--- src/rtl/wts_bus_bridge.sv ---
// ============================================================================
// Module   : wts_bus_bridge
// Purpose  : OCM slot bus to wave-table core bridge with RAM handshake,
//            core register access and attenuated audio output.
// Revision : 1.0 - initial release
// ============================================================================
`default_nettype none

module wts_bus_bridge #(
    parameter int RD_LATENCY  = 10,
    parameter int RAM_TIMEOUT = 64,
    parameter int RAM_AW      = 21,
    parameter int CORE_W      = 12,
    parameter int WAV_W       = 15
) (
    input  logic                clk21m,
    input  logic                reset,
    input  logic                req,
    input  logic                wrt,
    input  logic [15:0]         adr,
    input  logic [7:0]          dbo,
    output logic [7:0]          dbi,
    output logic                ack,
    output logic                err,
    output logic                ramreq,
    input  logic                ramack,
    output logic                ramwrt,
    output logic [RAM_AW-1:0]   ramadr,
    input  logic [7:0]          ramdbi,
    output logic [7:0]          ramdbo,
    output logic                core_wrreq,
    output logic                core_rdreq,
    output logic                core_wr_active,
    output logic                core_rd_active,
    input  logic [7:0]          core_q,
    input  logic                core_mem_ncs,
    input  logic [RAM_AW-14:0]  core_mem_a,
    input  logic [CORE_W-1:0]   core_left,
    input  logic [CORE_W-1:0]   core_right,
    input  logic                sw_mono,
    input  logic [2:0]          vol,
    output logic [WAV_W-1:0]    wavl,
    output logic [WAV_W-1:0]    wavr
);

    localparam int c_SH = WAV_W - CORE_W;

    typedef enum logic [2:0] {
        ST_IDLE = 3'd0,
        ST_RAM  = 3'd1,
        ST_CRD  = 3'd2,
        ST_CWR  = 3'd3,
        ST_DONE = 3'd4
    } state_t;

    state_t              r_state;
    state_t              w_next;
    logic [7:0]          r_cnt;
    logic [12:0]         r_adr;
    logic [RAM_AW-14:0]  r_mem_a;
    logic                r_wrt;
    logic [7:0]          r_dbo;
    logic                w_ram_tmo;
    logic                w_unused;

    // Upper bus address bits are decoded by the core, not by the bridge.
    assign w_unused = ^adr[15:13];

    always_ff @(posedge clk21m or posedge reset) begin
        if (reset) r_state <= ST_IDLE;
        else       r_state <= w_next;
    end

    always_comb begin
        w_next     = r_state;
        core_wrreq = 1'b0;
        core_rdreq = 1'b0;
        w_ram_tmo  = 1'b0;
        case (r_state)
            ST_IDLE: begin
                if (req && !reset) begin
                    if (!core_mem_ncs) begin
                        w_next = ST_RAM;
                    end else if (wrt) begin
                        w_next     = ST_CWR;
                        core_wrreq = 1'b1;
                    end else begin
                        w_next     = ST_CRD;
                        core_rdreq = 1'b1;
                    end
                end
            end
            ST_RAM: begin
                // An ack in the expiry clock wins over the timeout.
                if (ramack) begin
                    w_next = ST_DONE;
                end else if (r_cnt <= 8'd1) begin
                    w_next    = ST_DONE;
                    w_ram_tmo = 1'b1;
                end
            end
            ST_CRD:  if (r_cnt == 8'd0) w_next = ST_DONE;
            ST_CWR:  w_next = ST_DONE;
            ST_DONE: w_next = ST_IDLE;
            default: w_next = ST_IDLE;
        endcase
    end

    always_ff @(posedge clk21m or posedge reset) begin
        if (reset) begin
            r_cnt          <= 8'd0;
            r_adr          <= '0;
            r_mem_a        <= '0;
            r_wrt          <= 1'b0;
            r_dbo          <= 8'd0;
            dbi            <= 8'h00;
            ack            <= 1'b0;
            err            <= 1'b0;
            ramreq         <= 1'b0;
            core_rd_active <= 1'b0;
            core_wr_active <= 1'b0;
        end else begin
            ack            <= (w_next == ST_DONE);
            core_rd_active <= (w_next == ST_CRD) || (w_next == ST_DONE && r_state == ST_CRD);
            core_wr_active <= (w_next == ST_CWR) || (w_next == ST_DONE && r_state == ST_CWR);
            case (r_state)
                ST_IDLE: begin
                    if (w_next == ST_RAM) begin
                        r_adr   <= adr[12:0];
                        r_mem_a <= core_mem_a;
                        r_wrt   <= wrt;
                        r_dbo   <= dbo;
                        ramreq  <= 1'b1;
                        r_cnt   <= 8'(RAM_TIMEOUT);
                    end else if (w_next == ST_CRD) begin
                        r_cnt   <= 8'(RD_LATENCY - 1);
                    end
                end
                ST_RAM: begin
                    r_cnt <= r_cnt - 8'd1;
                    if (ramack) begin
                        ramreq <= 1'b0;
                        if (!r_wrt) dbi <= ramdbi;
                    end else if (w_ram_tmo) begin
                        ramreq <= 1'b0;
                        err    <= 1'b1;
                        if (!r_wrt) dbi <= 8'hFF;
                    end
                end
                ST_CRD: begin
                    r_cnt <= r_cnt - 8'd1;
                    if (r_cnt == 8'd0) dbi <= core_q;
                end
                default: ;
            endcase
        end
    end

    assign ramwrt = r_wrt;
    assign ramdbo = r_dbo;
    assign ramadr = {r_mem_a, r_adr};

    // Audio path: scale to output width, mono sum keeps its carry bit.
    logic [CORE_W:0]   w_mix;
    logic [WAV_W-1:0]  w_l_sc;
    logic [WAV_W-1:0]  w_r_sc;
    logic [WAV_W-1:0]  w_m_sc;

    assign w_mix  = {1'b0, core_left} + {1'b0, core_right};
    assign w_l_sc = WAV_W'(core_left) << c_SH;
    assign w_r_sc = WAV_W'(core_right) << c_SH;
    assign w_m_sc = WAV_W'(w_mix) << (c_SH - 1);

    always_ff @(posedge clk21m or posedge reset) begin
        if (reset) begin
            wavl <= '0;
            wavr <= '0;
        end else if (sw_mono) begin
            wavl <= w_m_sc >> vol;
            wavr <= w_m_sc >> vol;
        end else begin
            wavl <= w_l_sc >> vol;
            wavr <= w_r_sc >> vol;
        end
    end

endmodule

`default_nettype wire

--- config.mk ---
export PLATFORM = asap7
export DESIGN_NAME = wts_bus_bridge
export DESIGN_NICKNAME = d
export VERILOG_FILES = /design/src/rtl/wts_bus_bridge.sv
export SDC_FILE = /design/constraint.sdc
export NUM_CORES = 1
export LEC_CHECK = 0
export ABC_AREA = 1
export BUFFER_PORTS_ARGS = -buffer_cell BUFx2_ASAP7_75t_R
export CORE_MARGIN = 1.2
export CORE_UTILIZATION = 40
export CORNER = BC
export CTS_CLUSTER_SIZE = 25
export DETAILED_ROUTE_END_ITERATION = 16
export GPL_TIMING_DRIVEN = 0
export SLEW_MARGIN = 30
export SYNTH_ARGS = -nofsm -noshare
export SYNTH_HDL_FRONTEND = slang
export SYNTH_SLANG_ARGS = --single-unit
--- constraint.sdc ---
# times in ps, capacitances in fF
create_clock -name clk21m -period 930 [get_ports clk21m]
set_input_delay 46.5 -clock clk21m [delete_from_list [all_inputs] [get_ports clk21m]]
set_output_delay 46.5 -clock clk21m [all_outputs]
set_load 3 [all_outputs]
--- asap7_excerpts/config.mk ---
# Excerpt of asap7/config.mk
# A value set with ?= is a default, which the design's own settings replace.
export DONT_USE_CELLS          = *x1p*_ASAP7* *xp*_ASAP7*
export DONT_USE_CELLS          += SDF* ICG*
export MIN_ROUTING_LAYER       ?= M2
export MIN_CLK_ROUTING_LAYER   ?= M4
export MAX_ROUTING_LAYER       ?= M7
--- asap7_excerpts/tech.lef ---
# Excerpt of asap7/lef/asap7_tech_1x_201209.lef
LAYER M1
  TYPE ROUTING ;
  DIRECTION VERTICAL ;
  PITCH 0.036 ;
  WIDTH 0.018 ;
END M1
LAYER M2
  TYPE ROUTING ;
  DIRECTION HORIZONTAL ;
  WIDTH 0.018 ;
  PITCH 0.045 0.036 ;
END M2
LAYER M3
  TYPE ROUTING ;
  DIRECTION VERTICAL ;
  PITCH 0.036 ;
  WIDTH 0.018 ;
END M3
LAYER M4
  TYPE ROUTING ;
  DIRECTION HORIZONTAL ;
  PITCH 0.048 ;
  WIDTH 0.024 ;
END M4
LAYER M5
  TYPE ROUTING ;
  DIRECTION VERTICAL ;
  PITCH 0.048 ;
  WIDTH 0.024 ;
END M5
LAYER M6
  TYPE ROUTING ;
  DIRECTION HORIZONTAL ;
  PITCH 0.064 ;
  WIDTH 0.032 ;
END M6
LAYER M7
  TYPE ROUTING ;
  DIRECTION VERTICAL ;
  PITCH 0.064 ;
  WIDTH 0.032 ;
  TYPE ROUTING ;
  DIRECTION VERTICAL ;
END M7
# Excerpt of asap7/lef/asap7sc7p5t_28_R_1x_220121a.lef
SITE asap7sc7p5t
  CLASS CORE ;
  SIZE 0.054 BY 0.270 ;
END asap7sc7p5t
--- asap7_excerpts/setRC.tcl ---
# Excerpt of asap7/setRC.tcl
# kohm/um and fF/um, for estimates until the routed wires are extracted.
set_layer_rc -layer M2 -resistance 4.62311E-02 -capacitance 1.84542E-01
set_layer_rc -layer M3 -resistance 3.63251E-02 -capacitance 1.53955E-01
set_layer_rc -layer M4 -resistance 2.03083E-02 -capacitance 1.89434E-01
set_layer_rc -layer M5 -resistance 1.93005E-02 -capacitance 1.71593E-01
set_layer_rc -layer M6 -resistance 1.18619E-02 -capacitance 1.76146E-01
set_layer_rc -layer M7 -resistance 1.25311E-02 -capacitance 1.47030E-01
set_wire_rc -signal -resistance 3.23151E-02 -capacitance 1.73323E-01
set_wire_rc -clock -resistance 5.13971E-02 -capacitance 1.44549E-01
--- asap7_excerpts/cells.lib ---
/* Excerpt of the cell library that the flow read, with its values unchanged. It holds, for a
   selection of cell families, the type with the most total area after synthesis (run 1). Some cells
   of the worst setup path after layout (run 1) are included. Delay tables are given for some arcs
   of that path, cut to the rows and columns near its slews and loads. Of an arc's conditions, only
   those that set its delay on the path are kept. Further tables are examples, with their first few
   index points only. All files have the units and conditions of the first. Other cells, attributes
   and tables are omitted. */
/* asap7/lib/NLDM/asap7sc7p5t_AO_RVT_FF_nldm_211120.lib.gz */
library (asap7sc7p5t_AO_RVT_FF_nldm_211120) {
  delay_model : table_lookup;
  capacitive_load_unit (1,ff);
  leakage_power_unit : "1pW";
  time_unit : "1ps";
  voltage_unit : "1V";
  input_threshold_pct_fall : 50;
  input_threshold_pct_rise : 50;
  nom_temperature : 0;
  nom_voltage : 0.77;
  output_threshold_pct_fall : 50;
  output_threshold_pct_rise : 50;
  slew_lower_threshold_pct_fall : 10;
  slew_lower_threshold_pct_rise : 10;
  slew_upper_threshold_pct_fall : 90;
  slew_upper_threshold_pct_rise : 90;
  operating_conditions (PVT_0P77V_0C) {
    process : 1;
    temperature : 0;
    voltage : 0.77;
  }
  cell (AO21x1_ASAP7_75t_R) {
    area : 0.08748;
    leakage_power () {
      value : 82.0151;
    }
    pin (Y) {
      direction : output;
      function : "(A1 * A2) + (B)";
    }
    pin (A1) {
      direction : input;
      capacitance : 0.620008;
    }
    pin (A2) {
      direction : input;
      capacitance : 0.634173;
    }
    pin (B) {
      direction : input;
      capacitance : 0.634463;
    }
  }
}
/* asap7/lib/NLDM/asap7sc7p5t_INVBUF_RVT_FF_nldm_220122.lib.gz */
library (asap7sc7p5t_INVBUF_RVT_FF_nldm_211120) {
  lu_table_template (delay_template_7x7_x1) {
    variable_1 : input_net_transition;
    variable_2 : total_output_net_capacitance;
  }
  cell (BUFx6f_ASAP7_75t_R) {
    area : 0.1458;
    pin (Y) {
      direction : output;
      function : "A";
      timing () {
        related_pin : "A";
        timing_sense : positive_unate;
        timing_type : combinational;
        cell_fall (delay_template_7x7_x1) {
          index_1 ("20, 40");
          index_2 ("5.76, 11.52, 23.04");
          values ( \
            "18.0847, 20.795, 25.6444", \
            "22.59, 25.426, 30.38" \
          );
        }
      }
    }
    pin (A) {
      direction : input;
      capacitance : 1.33316;
    }
  }
  cell (INVx2_ASAP7_75t_R) {
    area : 0.05832;
    pin (Y) {
      direction : output;
      function : "!A";
      timing () {
        related_pin : "A";
        timing_sense : negative_unate;
        timing_type : combinational;
        cell_fall (delay_template_7x7_x1) {
          index_1 ("20, 40");
          index_2 ("1.44, 2.88");
          values ( \
            "7.02784, 9.84565", \
            "8.81972, 12.6278" \
          );
        }
      }
    }
    pin (A) {
      direction : input;
      capacitance : 1.32045;
    }
  }
}
/* asap7/lib/NLDM/asap7sc7p5t_OA_RVT_FF_nldm_211120.lib.gz */
library (asap7sc7p5t_OA_RVT_FF_nldm_211120) {
  lu_table_template (delay_template_7x7_x1) {
    variable_1 : input_net_transition;
    variable_2 : total_output_net_capacitance;
  }
  power_lut_template (power_template_7x7_x1) {
    variable_1 : input_transition_time;
    variable_2 : total_output_net_capacitance;
  }
  cell (OA21x2_ASAP7_75t_R) {
    area : 0.10206;
    pin (Y) {
      direction : output;
      function : "(A1 * B) + (A2 * B)";
      timing () {
        related_pin : "B";
        timing_sense : positive_unate;
        timing_type : combinational;
        when : "(A1 * !A2)";
        cell_rise (delay_template_7x7_x1) {
          index_1 ("10, 20");
          index_2 ("1.44, 2.88, 5.76");
          values ( \
            "17.1387, 19.688, 24.067", \
            "18.9316, 21.4773, 25.8598" \
          );
        }
      }
    }
    pin (A1) {
      direction : input;
      capacitance : 0.618357;
    }
    pin (A2) {
      direction : input;
      capacitance : 0.64849;
    }
    pin (B) {
      direction : input;
      capacitance : 0.636321;
    }
  }
  cell (OAI21x1_ASAP7_75t_R) {
    area : 0.11664;
    leakage_power () {
      value : 91.5746;
    }
    pin (Y) {
      direction : output;
      function : "(!A1 * !A2) + (!B)";
      internal_power () {
        related_pin : "B";
        when : "(!A1 * A2)";
        rise_power (power_template_7x7_x1) {
          index_1 ("5, 10");
          index_2 ("0.72, 1.44");
          values ( \
            "0.448331, 0.457", \
            "0.437945, 0.443176" \
          );
        }
      }
    }
    pin (A1) {
      direction : input;
      capacitance : 1.23921;
    }
    pin (A2) {
      direction : input;
      capacitance : 1.07892;
    }
    pin (B) {
      direction : input;
      capacitance : 1.37889;
    }
  }
}
/* asap7/lib/NLDM/asap7sc7p5t_SIMPLE_RVT_FF_nldm_211120.lib.gz */
library (asap7sc7p5t_SIMPLE_RVT_FF_nldm_250407) {
  lu_table_template (delay_template_7x7) {
    variable_1 : input_net_transition;
    variable_2 : total_output_net_capacitance;
  }
  cell (NAND2x1_ASAP7_75t_R) {
    area : 0.08748;
    pin (Y) {
      direction : output;
      function : "(!A) + (!B)";
      timing () {
        related_pin : "B";
        timing_sense : negative_unate;
        timing_type : combinational;
        cell_rise (delay_template_7x7) {
          index_1 ("10, 20, 40");
          index_2 ("0.72, 1.44");
          values ( \
            "7.80387, 9.91639", \
            "10.0462, 12.84", \
            "13.3297, 16.99" \
          );
        }
      }
    }
    pin (A) {
      direction : input;
      capacitance : 1.07898;
    }
    pin (B) {
      direction : input;
      capacitance : 1.08055;
    }
  }
  cell (OR4x1_ASAP7_75t_R) {
    area : 0.10206;
    pin (Y) {
      direction : output;
      function : "(A) + (B) + (C) + (D)";
      timing () {
        related_pin : "C";
        timing_sense : positive_unate;
        timing_type : combinational;
        cell_fall (delay_template_7x7) {
          index_1 ("5, 10, 20");
          index_2 ("0.72, 1.44, 2.88, 5.76");
          values ( \
            "25.011, 27.8934, 32.5978, 40.5182", \
            "25.9044, 28.7735, 33.4832, 41.4054", \
            "27.6714, 30.5369, 35.2469, 43.1719" \
          );
        }
      }
    }
    pin (A) {
      direction : input;
      capacitance : 0.65693;
    }
    pin (B) {
      direction : input;
      capacitance : 0.613645;
    }
    pin (C) {
      direction : input;
      capacitance : 0.612334;
    }
    pin (D) {
      direction : input;
      capacitance : 0.630443;
    }
  }
}
/* asap7/lib/NLDM/asap7sc7p5t_SEQ_RVT_FF_nldm_220123.lib */
library (asap7sc7p5t_SEQ_RVT_FF_nldm_220123) {
  power_lut_template (passive_power_template_7x1) {
    variable_1 : input_transition_time;
  }
  cell (DFFASRHQNx1_ASAP7_75t_R) {
    area : 0.37908;
    leakage_power () {
      value : 190.671;
    }
    pin (QN) {
      direction : output;
      function : "IQN";
    }
    pin (CLK) {
      direction : input;
      capacitance : 0.503152;
      internal_power () {
        when : "(!D * !RESETN * !SETN * !QN)";
        rise_power (passive_power_template_7x1) {
          index_1 ("5, 10");
          values ( \
            "0.3345, 0.32966" \
          );
        }
      }
    }
    pin (D) {
      direction : input;
      capacitance : 0.623429;
    }
    pin (RESETN) {
      direction : input;
      capacitance : 0.802909;
    }
    pin (SETN) {
      direction : input;
      capacitance : 1.16446;
    }
    ff (IQN,IQNN) {
      clear : "!SETN";
      clocked_on : "CLK";
      next_state : "!D";
      preset : "!RESETN";
    }
  }
}
Word level (Yosys, flattened, before mapping)
Cells that the tools add are included.
- bits in registers: 84
- bits in latches: 0
- RAM bits: 0
- bits in read-only memories: 0
- input bits: 82
- output and inout port bits: 75
- word-level logic and storage cells: 83
- memories: 0
- add/sub/neg operators: 2
- $mul: 0
- divide/modulo/power cells: 0
- order comparisons: 1
- equality and inequality tests: 12
- shift-type cells: 3
- multiplexer cells: 33
- bitwise gates (word level): 1
- reduce and logical (&&, ||, !) cells: 17
- operators by type and width (operator ; count):
    two-way mux 8 bit ; 7
    right shift 15 x 3 -> 15 bit ; 3
    case mux 8 bit (2 select lines) ; 2
    two-way mux 15 bit ; 2
    two-way mux 1 bit ; 15
    adder 12 x 12 -> 13 bit ; 1
    equality test 3 x 2 -> 1 bit (second input constant) ; 4
    two-way mux 3 bit ; 4
    case mux 3 bit (4 select lines) ; 1
    <= comparator 8 x 1 -> 1 bit (second input constant) ; 1
    logical NOT 8 bit ; 1
    subtractor 8 x 1 -> 8 bit (second input constant) ; 1
    equality test 3 x 1 -> 1 bit (second input constant) ; 2
    != test 2 bit (second input constant) ; 3
    != test 3 bit (second input constant) ; 2
    AND reduction 3 bit ; 2
    nonzero test 2 bit ; 3
    AND reduction 2 bit ; 2
    AND reduction 4 bit ; 1
    equality test 3 bit (second input constant) ; 1
    logical AND 1 bit ; 3
    logical NOT 3 bit ; 1
    logical OR 1 bit ; 2
    two-way mux 2 bit ; 1
    4 further kinds ; 4

Logic depth before layout (Yosys ltp)
Gate-level depths: netlist (run 1).
- word-level depth: 8
- depth in mapped cells: 12
- depth with buffers taken out: 12

Worst setup path before layout (run 1)
Ideal clock, no wire load.
- path type: in2reg
- start: input port reset
- end: register r_cnt[0]
- library setup time: 14.6 ps
- arrival time: 386.9 ps
- required time: 915.4 ps
- slack: 528.5 ps
- stages on the path: 9
- path buffers: 1
- cells stage by stage: INVx1 -> AND3x4 -> AND2x2 -> AOI21x1 -> AND2x2 -> OAI21x1 -> BUFx6f -> NAND2x1 -> OA21x2
- word-level cells in the longest chain between the ends: 7
- elaborated cells on any way between the ends: 10
- those cells by class: eq/ne: 3; mux: 4; reduce/logical: 3
- ends and longest elaborated chain (element ; line ; text):
    start: declaration ; 17 ; input logic reset,
    logical NOT 1 bit (no source line) * ; -- ;
    logical AND 1 bit * ; 81 ; if (req && !reset) begin
    two-way mux 3 bit * ; 81 ;
    case mux 3 bit (4 select lines) * ; 79 ; case (r_state)
    equality test 3 x 1 -> 1 bit or equality test 3 x 2 -> 1 bit (tied branches) ; 128, 135 ;
    two-way mux 8 bit or != test 3 bit (tied branches) ; -- ;
    case mux 8 bit (2 select lines) or AND reduction 2 bit (tied branches) ; -- ;
    end signal: assignment ; 134 ; r_cnt <= 8'(RAM_TIMEOUT);
    end signal: assignment ; 136 ; r_cnt <= 8'(RD_LATENCY - 1);
    end signal: assignment ; 140 ; r_cnt <= r_cnt - 8'd1;
    end: declaration ; 58 ; logic [7:0] r_cnt;
Every way passes the cells marked *; elsewhere a longest branch is shown, timed or not.
A chain may end at the register's enable or synchronous reset.

Worst setup path after layout (run 1)
- start: register r_cnt[6]
- end: register r_cnt[0]
- word-level cells in the longest chain between the ends: 7
- elaborated cells on any way between the ends: 12
- those cells by class: order compare: 1; eq/ne: 3; mux: 6; reduce/logical: 2
- ends and longest elaborated chain (element ; line ; text):
    <= comparator 8 x 1 -> 1 bit ; 97 ; end else if (r_cnt <= 8'd1) begin
    two-way mux 3 bit ; 97 ;
    two-way mux 3 bit ; 95 ; if (ramack) begin
    case mux 3 bit (4 select lines) * ; 79 ;
    equality test 3 x 1 -> 1 bit or equality test 3 x 2 -> 1 bit (tied branches) ; 128, 135 ;
    two-way mux 8 bit or != test 3 bit (tied branches) ; -- ;
    case mux 8 bit (2 select lines) or AND reduction 2 bit (tied branches) ; -- ;
Marks and branches as above.

Cells and area after synthesis (run 1), for the excerpt's cell types
- instances and area (cell type ; count ; total area (um2)):
    DFFASRHQNx1 ; 83 ; 31.464
    OAI21x1 ; 64 ; 7.465
    AO21x1 ; 80 ; 6.998
    NAND2x1 ; 63 ; 5.511
    OA21x2 ; 24 ; 2.449
    BUFx6f ; 3 ; 0.437
    INVx2 ; 2 ; 0.117
    OR4x1 ; 1 ; 0.102
    other types (31) ; 444 ; 40.022
    all cells ; 764 ; 94.566

Cell delays on the worst setup path of the routed design (run 1)
Extracted parasitics: loads include the wires, and delays are computed at the effective capacitance, not at the whole load.
- path type: reg2reg
- clock arrival at the launching flip-flop: 46.8 ps
- arc by arc (cell type ; timing arc ; edges ; input wire delay (ps) ; slew at the input (ps) ; load (fF) ; arc delay (ps) ; arrival at the output (ps)):
    DFFASRHQNx1 ; CLK to QN ; rise to rise ; 0.0 ; 18.4 ; 3.20 ; 51.1 ; 97.9
    INVx2 ; A to Y ; rise to fall ; 0.2 ; 29.7 ; 2.68 ; 10.7 ; 108.7
    OR4x1 ; C to Y ; fall to fall ; 0.1 ; 13.4 ; 1.69 ; 30.1 ; 139.0
    OR4x2 ; A to Y ; fall to fall ; 0.2 ; 15.2 ; 4.63 ; 36.4 ; 175.6
    AOI21x1 ; A2 to Y ; fall to rise ; 0.6 ; 21.9 ; 5.08 ; 22.4 ; 198.6
    AND2x2 ; A to Y ; rise to rise ; 0.6 ; 36.4 ; 2.26 ; 20.9 ; 220.0
    OAI21x1 ; A1 to Y ; rise to fall ; 0.1 ; 11.4 ; 3.53 ; 12.5 ; 232.6
    BUFx6f ; A to Y ; fall to fall ; 0.6 ; 22.5 ; 11.12 ; 20.7 ; 253.9
    NAND2x1 ; B to Y ; fall to rise ; 1.3 ; 14.5 ; 0.72 ; 8.8 ; 264.0
    OA21x2 ; B to Y ; rise to rise ; 0.1 ; 14.7 ; 0.88 ; 17.0 ; 281.0
- arrival time: 281.1 ps
- required time: 962.9 ps
- slack: 681.8 ps

==> impl_metrics.tcl, run 1 <==
set metrics [dict create \
    swShare 0.441 \
    grt_setup_unrepaired "false" \
    cts_setup_buffers 0 \
    p_per_area_nw_per_um2 6110 \
    grt_pass1_wl_mm 3.35 \
    cp-end-kind "flop" \
    start_kind "flop" \
    viasPerCell 6.38 \
    ys_ff_latch 83 \
    num_vias 7117 \
    status "completed" \
    synth_seq_area_share 0.333 \
    placementRows 56 \
    tightest_slew_ps 67.8 \
    wl_m4_microns 162 \
    cts_tree "built" \
    netlist.area_leader.share 0.333 \
    netlist_top_cells_area "DFFASRHQNx1 33%, OAI21x1 7.9%, AO21x1 7.4%, NAND2x1 5.8%, AOI21x1 5.7%" \
    setup-violations-final 0 \
    drtIter0Drc 133 \
    instances_no_fill 1115 \
    p_leak_nw 59.6 \
    synth_top_flop_cell "DFFASRHQNx1" \
    syn_avg_cell_area_sq_um 0.124 \
    clock-root-buffer "BUFx4" \
    crit_start "r_cnt[6]" \
    drc 0 \
    yosys_warnings 1 \
    dr_wl_m3_mm 1.05 \
    pwr-share-clk 0.112 \
    cp_slowest_cell "DFFASRHQNx1" \
    drt-pass1-iter-count 4 \
    port_buffers 140 \
    critPathMaxStageDelay_ps 51 \
    multi_input_area_sq_um 53.7 \
    antennaDiodeCount 0 \
    wl_per_cell_microns 1.92 \
    cts_sinks 83 \
    grt_pass1_vias 6610 \
    pwr-share-comb 0.601 \
    cts_buffers 9 \
    finalWorstSetupSlack_ps 682 \
    hpwl_mm 1.82 \
    post_cts_resize_count 0 \
    drt-total-wl_mm 2.14 \
    crit_chain "INVx2 -> OR4x1 -> OR4x2 -> AOI21x1 -> AND2x2 -> OAI21x1 -> BUFx6f -> NAND2x1 -> OA21x2" \
    slew_viol_final 0 \
    maxCapViolCount 0 \
    place_inst 1100 \
    htreeDepth 3 \
    layout_min_cycle_time_ps 248 \
    hp-class "input port to asynchronous set/reset pin" \
    final-seq-area_sq_um 31.5 \
    p_int_mw 0.389 \
    r2r_start "r_cnt[6]" \
    clk_latency_ps 47 \
    slew_headroom 0.788 \
    postCtsHoldBufs 1 \
    area_delta_synth_final_pct 20.4 \
    core_sq_um 231 \
    grt_max_degree 41 \
    power_switching_mw 0.307 \
    cts.clk_slew.worst_paths_ps 20 \
    grt_usage 0.0811 \
    ios 157 \
    ir_drop_v 0.00231 \
    die_y_microns 17.8 \
    drive_gt1_frac 0.334 \
    most-common-layout-cells "167 x BUFx2, 120 x INVx1, 83 x DFFASRHQNx1, 83 x TIEHIx1, 80 x AO21x1" \
    syn_inst 764 \
    cp_data_required_time_ps 963 \
    fin_skew_ps 2.91 \
    setup-tns-final_ps 0 \
    critPathKind "flop to flop" \
    syn_area_sq_um 94.6 \
    layout.nets 1083 \
    start_util 0.409 \
    cts_buffer_depth 2 \
    ys_async_sr_fraction 1.00 \
    die_area_sq_um 316 \
    seq_power_share 0.287 \
    finish.utilization 0.493 \
    grt_overflow_total 0 \
    gp_congestion 0.614 \
    synth_top_cell_by_area "DFFASRHQNx1" \
    m2_length_microns 845 \
    post-place-ws_ps 647 \
    period_share 0.267 \
    hold_violations 0 \
    synth.distinct_cells 39 \
    die_x_microns 17.8 \
    cp_data_arrival_time_ps 281 \
    max_freq_mhz 4030 \
    holdWs_ps 8.83 \
    final_common_cell "BUFx2" \
    ant_nets 0 \
    fillers 1320 \
    crit_fanout 10 \
]
==> final timing paths <==
path                                   to  slack (ps)  cells past startpoint
max                              r_cnt[0]         682                      9
min                               wavl[1]           9                      3
max reg2reg                      r_cnt[0]         682                      9
min reg2reg                           err          37                      1
max in group asynchronous        r_cnt[0]         851                      5
min in group clk21m        core_wr_active          13                      2
==> cell type report <==
| type | instances | area share |
|---|---|---|
| inverter | 124 | 0.0485 |
| clock buffer | 10 | 0.0101 |
| tie | 83 | 0.0319 |
| timing repair buffer | 143 | 0.0959 |
| tap | 112 | 0.0287 |
| buffer | 44 | 0.0338 |
| clock inverter | 4 | 0.00282 |
| multi-input combinational | 512 | 0.472 |
| sequential | 83 | 0.276 |
==> stage by stage <==
step	total power, mW	area, sq um
after CTS	0.701	114
after global routing	0.724	114
after detailed placement	0.623	112
after floorplan	0.538	98.2
final	0.696	114
after global placement	0.622	112
==> worst max-delay path: cells and delay by family (launching register included) <==
| family | cells | cell delay (ps) |
|---|---|---|
| flip-flops | 1 | 51 |
| AO/OA/AOI/OAI | 3 | 52 |
| AND/OR/NAND/NOR | 4 | 96 |
| buffers and inverters | 2 | 31 |
==> power by group through the flow <==
| stage | logic (mW) | clock network, mW | registers, mW |
|---|---|---|---|
| floorplan | 0.336 | 0 | 0.203 |
| global placement | 0.418 | 0 | 0.204 |
| detailed placement | 0.420 | 0 | 0.204 |
| CTS | 0.421 | 0.0797 | 0.200 |
| global route | 0.439 | 0.0835 | 0.202 |
| finish | 0.418 | 0.0780 | 0.200 |
==> state kept, by name, summed over array words and instances, names as in the netlist, 2 cells and up <==
signal,flops
r_state,2
ramdbo,8
wavl,15
wavr,15
dbi,8
r_mem_a,8
r_cnt,8
r_adr,13
==> cell families (layout without fill, tap and decap cells) <==
group | count (synthesis) | in the layout | share of synthesized area
compound gates | 249 | 249 | 0.283
xor+xnor | 24 | 24 | 0.0407
fa+ha+maj | 2 | 2 | 0.00355
buf+inv | 168 | 325 | 0.0988
flops | 83 | 83 | 0.333
other cells | 1 | 83 | 0.000463
simple gates | 237 | 237 | 0.241
==> cells in the mapped netlist, types with 4 or more instances <==
| cell | instances |
|---|---|
| INVx1 | 121 |
| DFFASRHQNx1 | 83 |
| AO21x1 | 80 |
| OAI21x1 | 64 |
| NAND2x1 | 63 |
| AND2x2 | 60 |
| AOI21x1 | 46 |
| AND3x1 | 44 |
| NOR2x1 | 38 |
| BUFx2 | 26 |
| OA21x2 | 24 |
| NAND3x1 | 18 |
| XOR2x2 | 17 |
| BUFx3 | 13 |
| AO21x2 | 10 |
| AOI22x1 | 8 |
| XNOR2x2 | 7 |
| AO32x1 | 5 |
| AO22x1 | 4 |
| NOR3x1 | 4 |
==> routing by layer <==
metal  track usage  vias up  part of all wire
M1               -     2865                 -
M2           0.185     3811              0.40
M3           0.166      347              0.49
M4          0.0204       94             0.076
M5          0.0227        0             0.036
M6               0        0                 0
M7               0        -                 0
Power figures use the tool's default switching activity.
==> run 2: changes to the inputs <==
- ABC_AREA: 1 -> 0
- clock period: 930 -> 210 ps (I/O delays scaled with it)
==> run 2 against run 1 <==
  * The run now ends with setup timing unresolved
  * Die area is 1.8% higher
  * Sequential power grew to 4.8 times the previous value
  * Synthesized area is 2.1% higher
  * Wire length is 29% higher
==> impl_metrics.tcl, run 2 <==
set metrics [dict create \
    status "finished, violations left" \
    violations "setup timing" \
    dr_wl_m3_mm 1.40 \
    grt_pass1_vias 7980 \
    die_y_microns 17.9 \
    placementRows 56 \
    cts_tree "built" \
    instances_no_fill 1300 \
    cp_slowest_cell "DFFASRHQNx1" \
    slew_viol_final 0 \
    slew_headroom 0.789 \
    cp_data_required_time_ps 244 \
    swShare 0.398 \
    pwr-share-comb 0.648 \
    viasPerCell 6.79 \
    hp-class "input port to flop" \
    synth_top_flop_cell "DFFASRHQNx1" \
    wl_per_cell_microns 2.13 \
    synth_seq_area_share 0.326 \
    netlist_top_cells_area "DFFASRHQNx1 33%, AO21x1 9.9%, OA21x2 6.8%, AND2x2 5.0%, INVx1 4.3%" \
    yosys.area_share.adder 0.00891 \
    cts_buffers 9 \
    core_sq_um 234 \
    wl_m4_microns 213 \
    layout.nets 1266 \
    ys_async_sr_fraction 1.00 \
    synthTopCellsByCount "109 x AO21x1, 95 x INVx1, 83 x DFFASRHQNx1" \
    power_mw 3.81 \
    grt_setup_unrepaired "true" \
    crit_chain "AND5x2 -> AND3x4 -> AO21x2 -> NAND2x1 -> XNOR2x2 -> AOI211x1 -> BUFx3 -> OA211x2 -> AOI21x1" \
    syn_inst 761 \
    seq_power_share 0.250 \
    netlist.area_leader.share 0.326 \
    die_area_sq_um 322 \
    grt_overflow_total 0 \
    p_int_mw 2.29 \
    synth-compound-area-share 0.327 \
    die_x_microns 17.9 \
    fillers 1320 \
    num_vias 8825 \
    synth_top_cell_by_area "DFFASRHQNx1" \
    synth.distinct_cells 46 \
    area_delta_synth_final_pct 40.3 \
    p_leak_nw 78.1 \
    synth_comb_area_leader "compound AO/OA/AOI/OAI gates" \
    maxCapViolCount 0 \
    highest_layer "M5" \
    ys_ff_latch 83 \
    crit_fanout 8 \
    start_kind "flop" \
    drtIter0Drc 255 \
    critPathMaxStageDelay_ps 50 \
    drc 0 \
    ir_drop_v 0.0124 \
    p_per_area_nw_per_um2 28100 \
    drive_gt1_frac 0.534 \
    power_switching_mw 1.52 \
    layout_min_cycle_time_ps 243 \
    start_util 0.414 \
    max_freq_mhz 4110 \
    tightest_slew_ps 67.6 \
    cts.clk_slew.worst_paths_ps 22 \
    htreeDepth 3 \
    crit_buf_inv 1 \
    hpwl_mm 2.01 \
    drt-total-wl_mm 2.76 \
    syn_area_sq_um 96.6 \
    crit_start "r_cnt[4]" \
    ant_nets 0 \
    clock-root-buffer "BUFx4" \
    m2_length_mm 1.04 \
    cp_data_arrival_time_ps 277 \
    cts_sinks 83 \
    yosysMostFrequentCell "AO21x1" \
    gp_congestion 0.591 \
    grt_pass1_wl_mm 4.23 \
    setup-violations-final 48 \
    yosys_warnings 1 \
    most-common-layout-cells "306 x BUFx2, 108 x AO21x1, 94 x INVx1" \
    r2r_start "r_cnt[4]" \
    drt-pass1-iter-count 4 \
    syn_avg_cell_area_sq_um 0.127 \
    grt_max_degree 31 \
    fin_skew_ps 3.76 \
    port_buffers 139 \
    place_inst 1096 \
    final_common_cell "BUFx2" \
    synthSimpleGateAreaFrac 0.204 \
    hp-start "core_right[0]" \
    grt_usage 0.102 \
    synth_xor_area_frac 0.0400 \
    cp-end-kind "flop" \
    cts_buffer_depth 2 \
    period_share 1.16 \
    cp_top_family "compound AO/OA/AOI/OAI gates" \
    pwr-share-clk 0.102 \
    hold_violations 0 \
    clk_latency_ps 49 \
    critPathKind "flop to flop" \
    finalWorstSetupSlack_ps -33.0 \
    ios 157 \
    antennaDiodeCount 0 \
    top_regs "wavl: 15 flops, wavr: 15 flops, r_adr: 13 flops" \
]
==> run 2: changes by cell type in the layout (fill, tap and decap cells not counted), sizes merged, moves of 29 or more <==
cell / previous run / this run
AOI21: 46 / 14
OA21: 24 / 64
BUF: 197 / 398
OAI21: 64 / 15
INV: 128 / 99
NAND2: 64 / 30
==> run 2: cell families after synthesis <==
family,after synthesis
AOI/OAI and AO/OA,284
and+or+nand+nor,207
buffers and inverters,156
DFF,83
xor gates and xnor gates,24
adders and majority gates,6
other,1
==> run 2: layout make-up <==
class	count	area [sq um]	share of cell area
repair buffers	328	26.9	0.198
inverters	96	4.24	0.0313
multi-input cells	522	57.3	0.423
tie cells	83	3.63	0.0268
clock buffers	10	1.09	0.00807
well taps	112	3.27	0.0241
plain buffers	60	6.37	0.0470
clock inverters	6	1.25	0.00925
flip-flops and latches	83	31.5	0.232
==> run 2: path summary, 6_finish.rpt <==
check                                  to  slack [ps]  cells after the start
worst max-delay path             r_cnt[5]         -33                      9
worst min-delay path              wavr[0]           3                      4
worst max register to register   r_cnt[5]         -33                      9
worst min register to register        err          37                      1
max in group asynchronous       ramdbo[1]         148                      6
min in group asynchronous       ramdbo[6]           3                      5
==> run 2: metal layers <==
metal,track usage,vias to the layer above
M1,-,3393
M2,0.239,4808
M3,0.214,519
M4,0.0140,105
M5,0.0283,0
M6,0,0
M7,0,-
==> run 2: through the flow <==
stage | utilization | worst slack, ps | hold WS [ps] | setup TNS [ps] | cell area [sq um]
after floorplan | - | -41.1 | 15.4 | -828 | 102
after global placement | 0.493 | -74.1 | 26.9 | -3139 | 115
after detailed placement | 0.496 | -73.5 | 27.0 | -2771 | 116
after CTS | 0.573 | -34.1 | 0.271 | -1077 | 134
after global routing | 0.580 | -37.5 | 1.07 | -1451 | 136
final | 0.580 | -33.0 | 2.54 | -1192 | 136
==> run 2: worst register-to-register path, delay by kind of cell (launching register included) <==
kind,cells,stage delay [ps]
flip-flops,1,50
AND/OR/NAND/NOR,3,61
buffers and inverters,1,21
XOR/XNOR,1,24
AO/OA/AOI/OAI,4,72
==> run 2: timing repair <==
| action | 4_1_cts | 5_1_grt |
|---|---|---|
| resized for setup | 46 | 6 |
| setup buffers | 30 | 16 |
| hold buffers | 133 | 1 |
| endpoints found under the setup margin | 67 | 58 |
| pin swaps | 25 | 13 |
| endpoints found under the hold margin | 81 | 1 |
| gates cloned | 8 | 0 |
==> run 2: power by group through the flow <==
stage                     combinational [mW]  clock (mW)  sequential (mW)
after detailed placement                2.02           0            0.978
after floorplan                         1.62           0            0.968
after global routing                    2.57       0.411            0.964
after CTS                               2.42       0.394            0.951
after global placement                  2.01           0            0.979
final                                   2.47       0.387            0.954
==> run 3: changes to the inputs <==
- BUFFER_PORTS_ARGS: -buffer_cell BUFx2_ASAP7_75t_R -> -buffer_cell BUFx4_ASAP7_75t_R
==> run 3 against run 2 <==
  * Largest power group unchanged
  * Flip-flop and latch count unchanged
  * Core utilization down 0.68 points
  * Via count down 3.0%
  * Global-route usage down 0.24 points
  * Count of clock-buffer cells in the layout down 1
  * Sequential power down 0.5%
  * Fmax up 0.48%
  * The run still ends with setup timing unresolved
  * Highest routed layer unchanged
  * Non-clock buffer count down 52
==> impl_metrics.tcl, run 3 (same netlist as run 2, synthesis figures left out) <==
set metrics [dict create \
    placementRows 56 \
    cts_buffers 9 \
    grt_max_degree 39 \
    maxCapViolCount 0 \
    r2r_start "r_cnt[4]" \
    swShare 0.386 \
    pwr-share-clk 0.090 \
    slew_viol_final 0 \
    max_freq_mhz 4130 \
    start_kind "flop" \
    p_int_mw 2.32 \
    drtIter0Drc 149 \
    area_delta_synth_final_pct 38.7 \
    num_vias 8557 \
    core_sq_um 234 \
    tightest_slew_ps 58.5 \
    die_area_sq_um 322 \
    dr_wl_m3_mm 1.35 \
    drive_gt1_frac 0.510 \
    ant_nets 0 \
    top_regs "wavl: 15 flops, wavr: 15 flops, r_adr: 13 flops" \
    crit_start "r_cnt[4]" \
    pwr-share-comb 0.659 \
    power_switching_mw 1.46 \
    gp_congestion 0.608 \
    drc 0 \
    wl_per_cell_microns 2.15 \
    die_x_microns 17.9 \
    ir_drop_v 0.0127 \
    fin_area_sq_um 134 \
    dpl-instance-area_sq_um 120 \
    port_buffers 139 \
    cts.clk_slew.worst_paths_ps 20 \
    p_per_area_nw_per_um2 28200 \
    grt_setup_unrepaired "true" \
    slew_headroom 0.817 \
    hp-class "input port to flop" \
    grt_pass1_wl_mm 4.16 \
    most-common-layout-cells "144 x BUFx4, 127 x BUFx2, 108 x AO21x1" \
    cts_sinks 83 \
    cts_buffer_depth 2 \
    clock-root-buffer "BUFx4" \
    hp-start "core_left[0]" \
    crit_fanout 8 \
    antennaDiodeCount 0 \
    m2_length_mm 1.06 \
    clk_latency_ps 48 \
    status "finished, violations left" \
    layout.nets 1214 \
    seq_power_share 0.251 \
    layout_min_cycle_time_ps 242 \
    drt-pass1-iter-count 4 \
    holdWs_ps 2.51 \
    violations "setup timing" \
    cp_data_required_time_ps 244 \
    cp_data_arrival_time_ps 276 \
    cp_slowest_cell "DFFASRHQNx1" \
    finish.utilization 0.574 \
    ios 157 \
    cts_tree "built" \
    start_util 0.414 \
    final_common_cell "BUFx4" \
    p_leak_nw 79.1 \
    setup-violations-final 50 \
    period_share 1.15 \
    finalWorstSetupSlack_ps -31.9 \
    wl_m4_microns 185 \
    critPathMaxStageDelay_ps 50 \
    grt_usage 0.0996 \
    post-place-ws_ps -76.0 \
    hpwl_mm 2.05 \
    critPathKind "flop to flop" \
    cp-end-kind "flop" \
    fillers 1325 \
    drt-total-wl_mm 2.68 \
    crit_chain "AND5x2 -> AND3x4 -> AO21x2 -> NAND2x1 -> XNOR2x2 -> AOI211x1 -> BUFx3 -> OA211x2 -> AOI21x1" \
    r2r_slack_ps -32 \
    grt_overflow_total 0 \
    viasPerCell 6.86 \
    hold_violations 0 \
    die_y_microns 17.9 \
    htreeDepth 3 \
    grt_pass1_vias 7789 \
    fin_skew_ps 2.96 \
]
-- run 3: timing repair --
item,CTS,global route
pin swaps,27,18
cloned,6,1
hold buffers,86,4
endpoints found under the setup margin,69,57
hold endpoints to repair,73,8
setup buffers,28,12
gates resized for setup,37,8
-- run 3: metal layers --
| layer | vias to the layer above | global-route usage | share of wire |
|---|---|---|---|
| M1 | 3288 | - | - |
| M2 | 4696 | 0.237 | 0.40 |
| M3 | 469 | 0.207 | 0.50 |
| M4 | 104 | 0.0137 | 0.069 |
| M5 | 0 | 0.0262 | 0.033 |
| M6 | 0 | 0 | 0 |
| M7 | - | 0 | 0 |
-- run 3: layout make-up --
| class | count | area, sq um | share of cell area |
|---|---|---|---|
| Sequential cell | 83 | 31.5 | 0.235 |
| Clock inverter | 6 | 0.510 | 0.00381 |
| Inverter | 96 | 4.24 | 0.0317 |
| Buffer | 60 | 6.02 | 0.0450 |
| Clock buffer | 9 | 0.919 | 0.00686 |
| Timing Repair Buffer | 276 | 26.7 | 0.199 |
| Tap cell | 112 | 3.27 | 0.0244 |
| Tie cell | 83 | 3.63 | 0.0271 |
| Multi-Input combinational cell | 522 | 57.2 | 0.427 |
-- run 3: path summary, 6_finish.rpt --
kind	to	cells past startpoint
setup / recovery	r_cnt[5]	9
hold / removal	wavl[0]	4
setup reg to reg	r_cnt[5]	9
hold reg to reg	err	1
max in group asynchronous	wavl[3]	6
min in group asynchronous	ramreq	5
-- run 3: power by group through the flow --
stage	Combinational [mW]	Sequential (mW)	Clock, mW
2_1_floorplan	1.62	0.968	0
3_3_place_gp	2.15	0.979	0
3_5_place_dp	2.16	0.977	0
4_1_cts	2.43	0.948	0.346
5_1_grt	2.60	0.960	0.364
6_report	2.49	0.949	0.341
-- run 3: worst max-delay path: cells and delay by family (launching register included) --
kind	cells	cell delay, ps
AOI/OAI and AO/OA	4	70
and+or+nand+nor	3	61
DFF	1	50
xor gates and xnor gates	1	24
buffers and inverters	1	21
-- run 3: through the flow --
step,TNS (ps),std cells,total power [mW]
after floorplan,-828,843,2.59
after global placement,-3773,1094,3.13
after detailed placement,-2832,1096,3.13
after CTS,-783,1231,3.72
after global routing,-1259,1247,3.92
final,-1027,1247,3.78
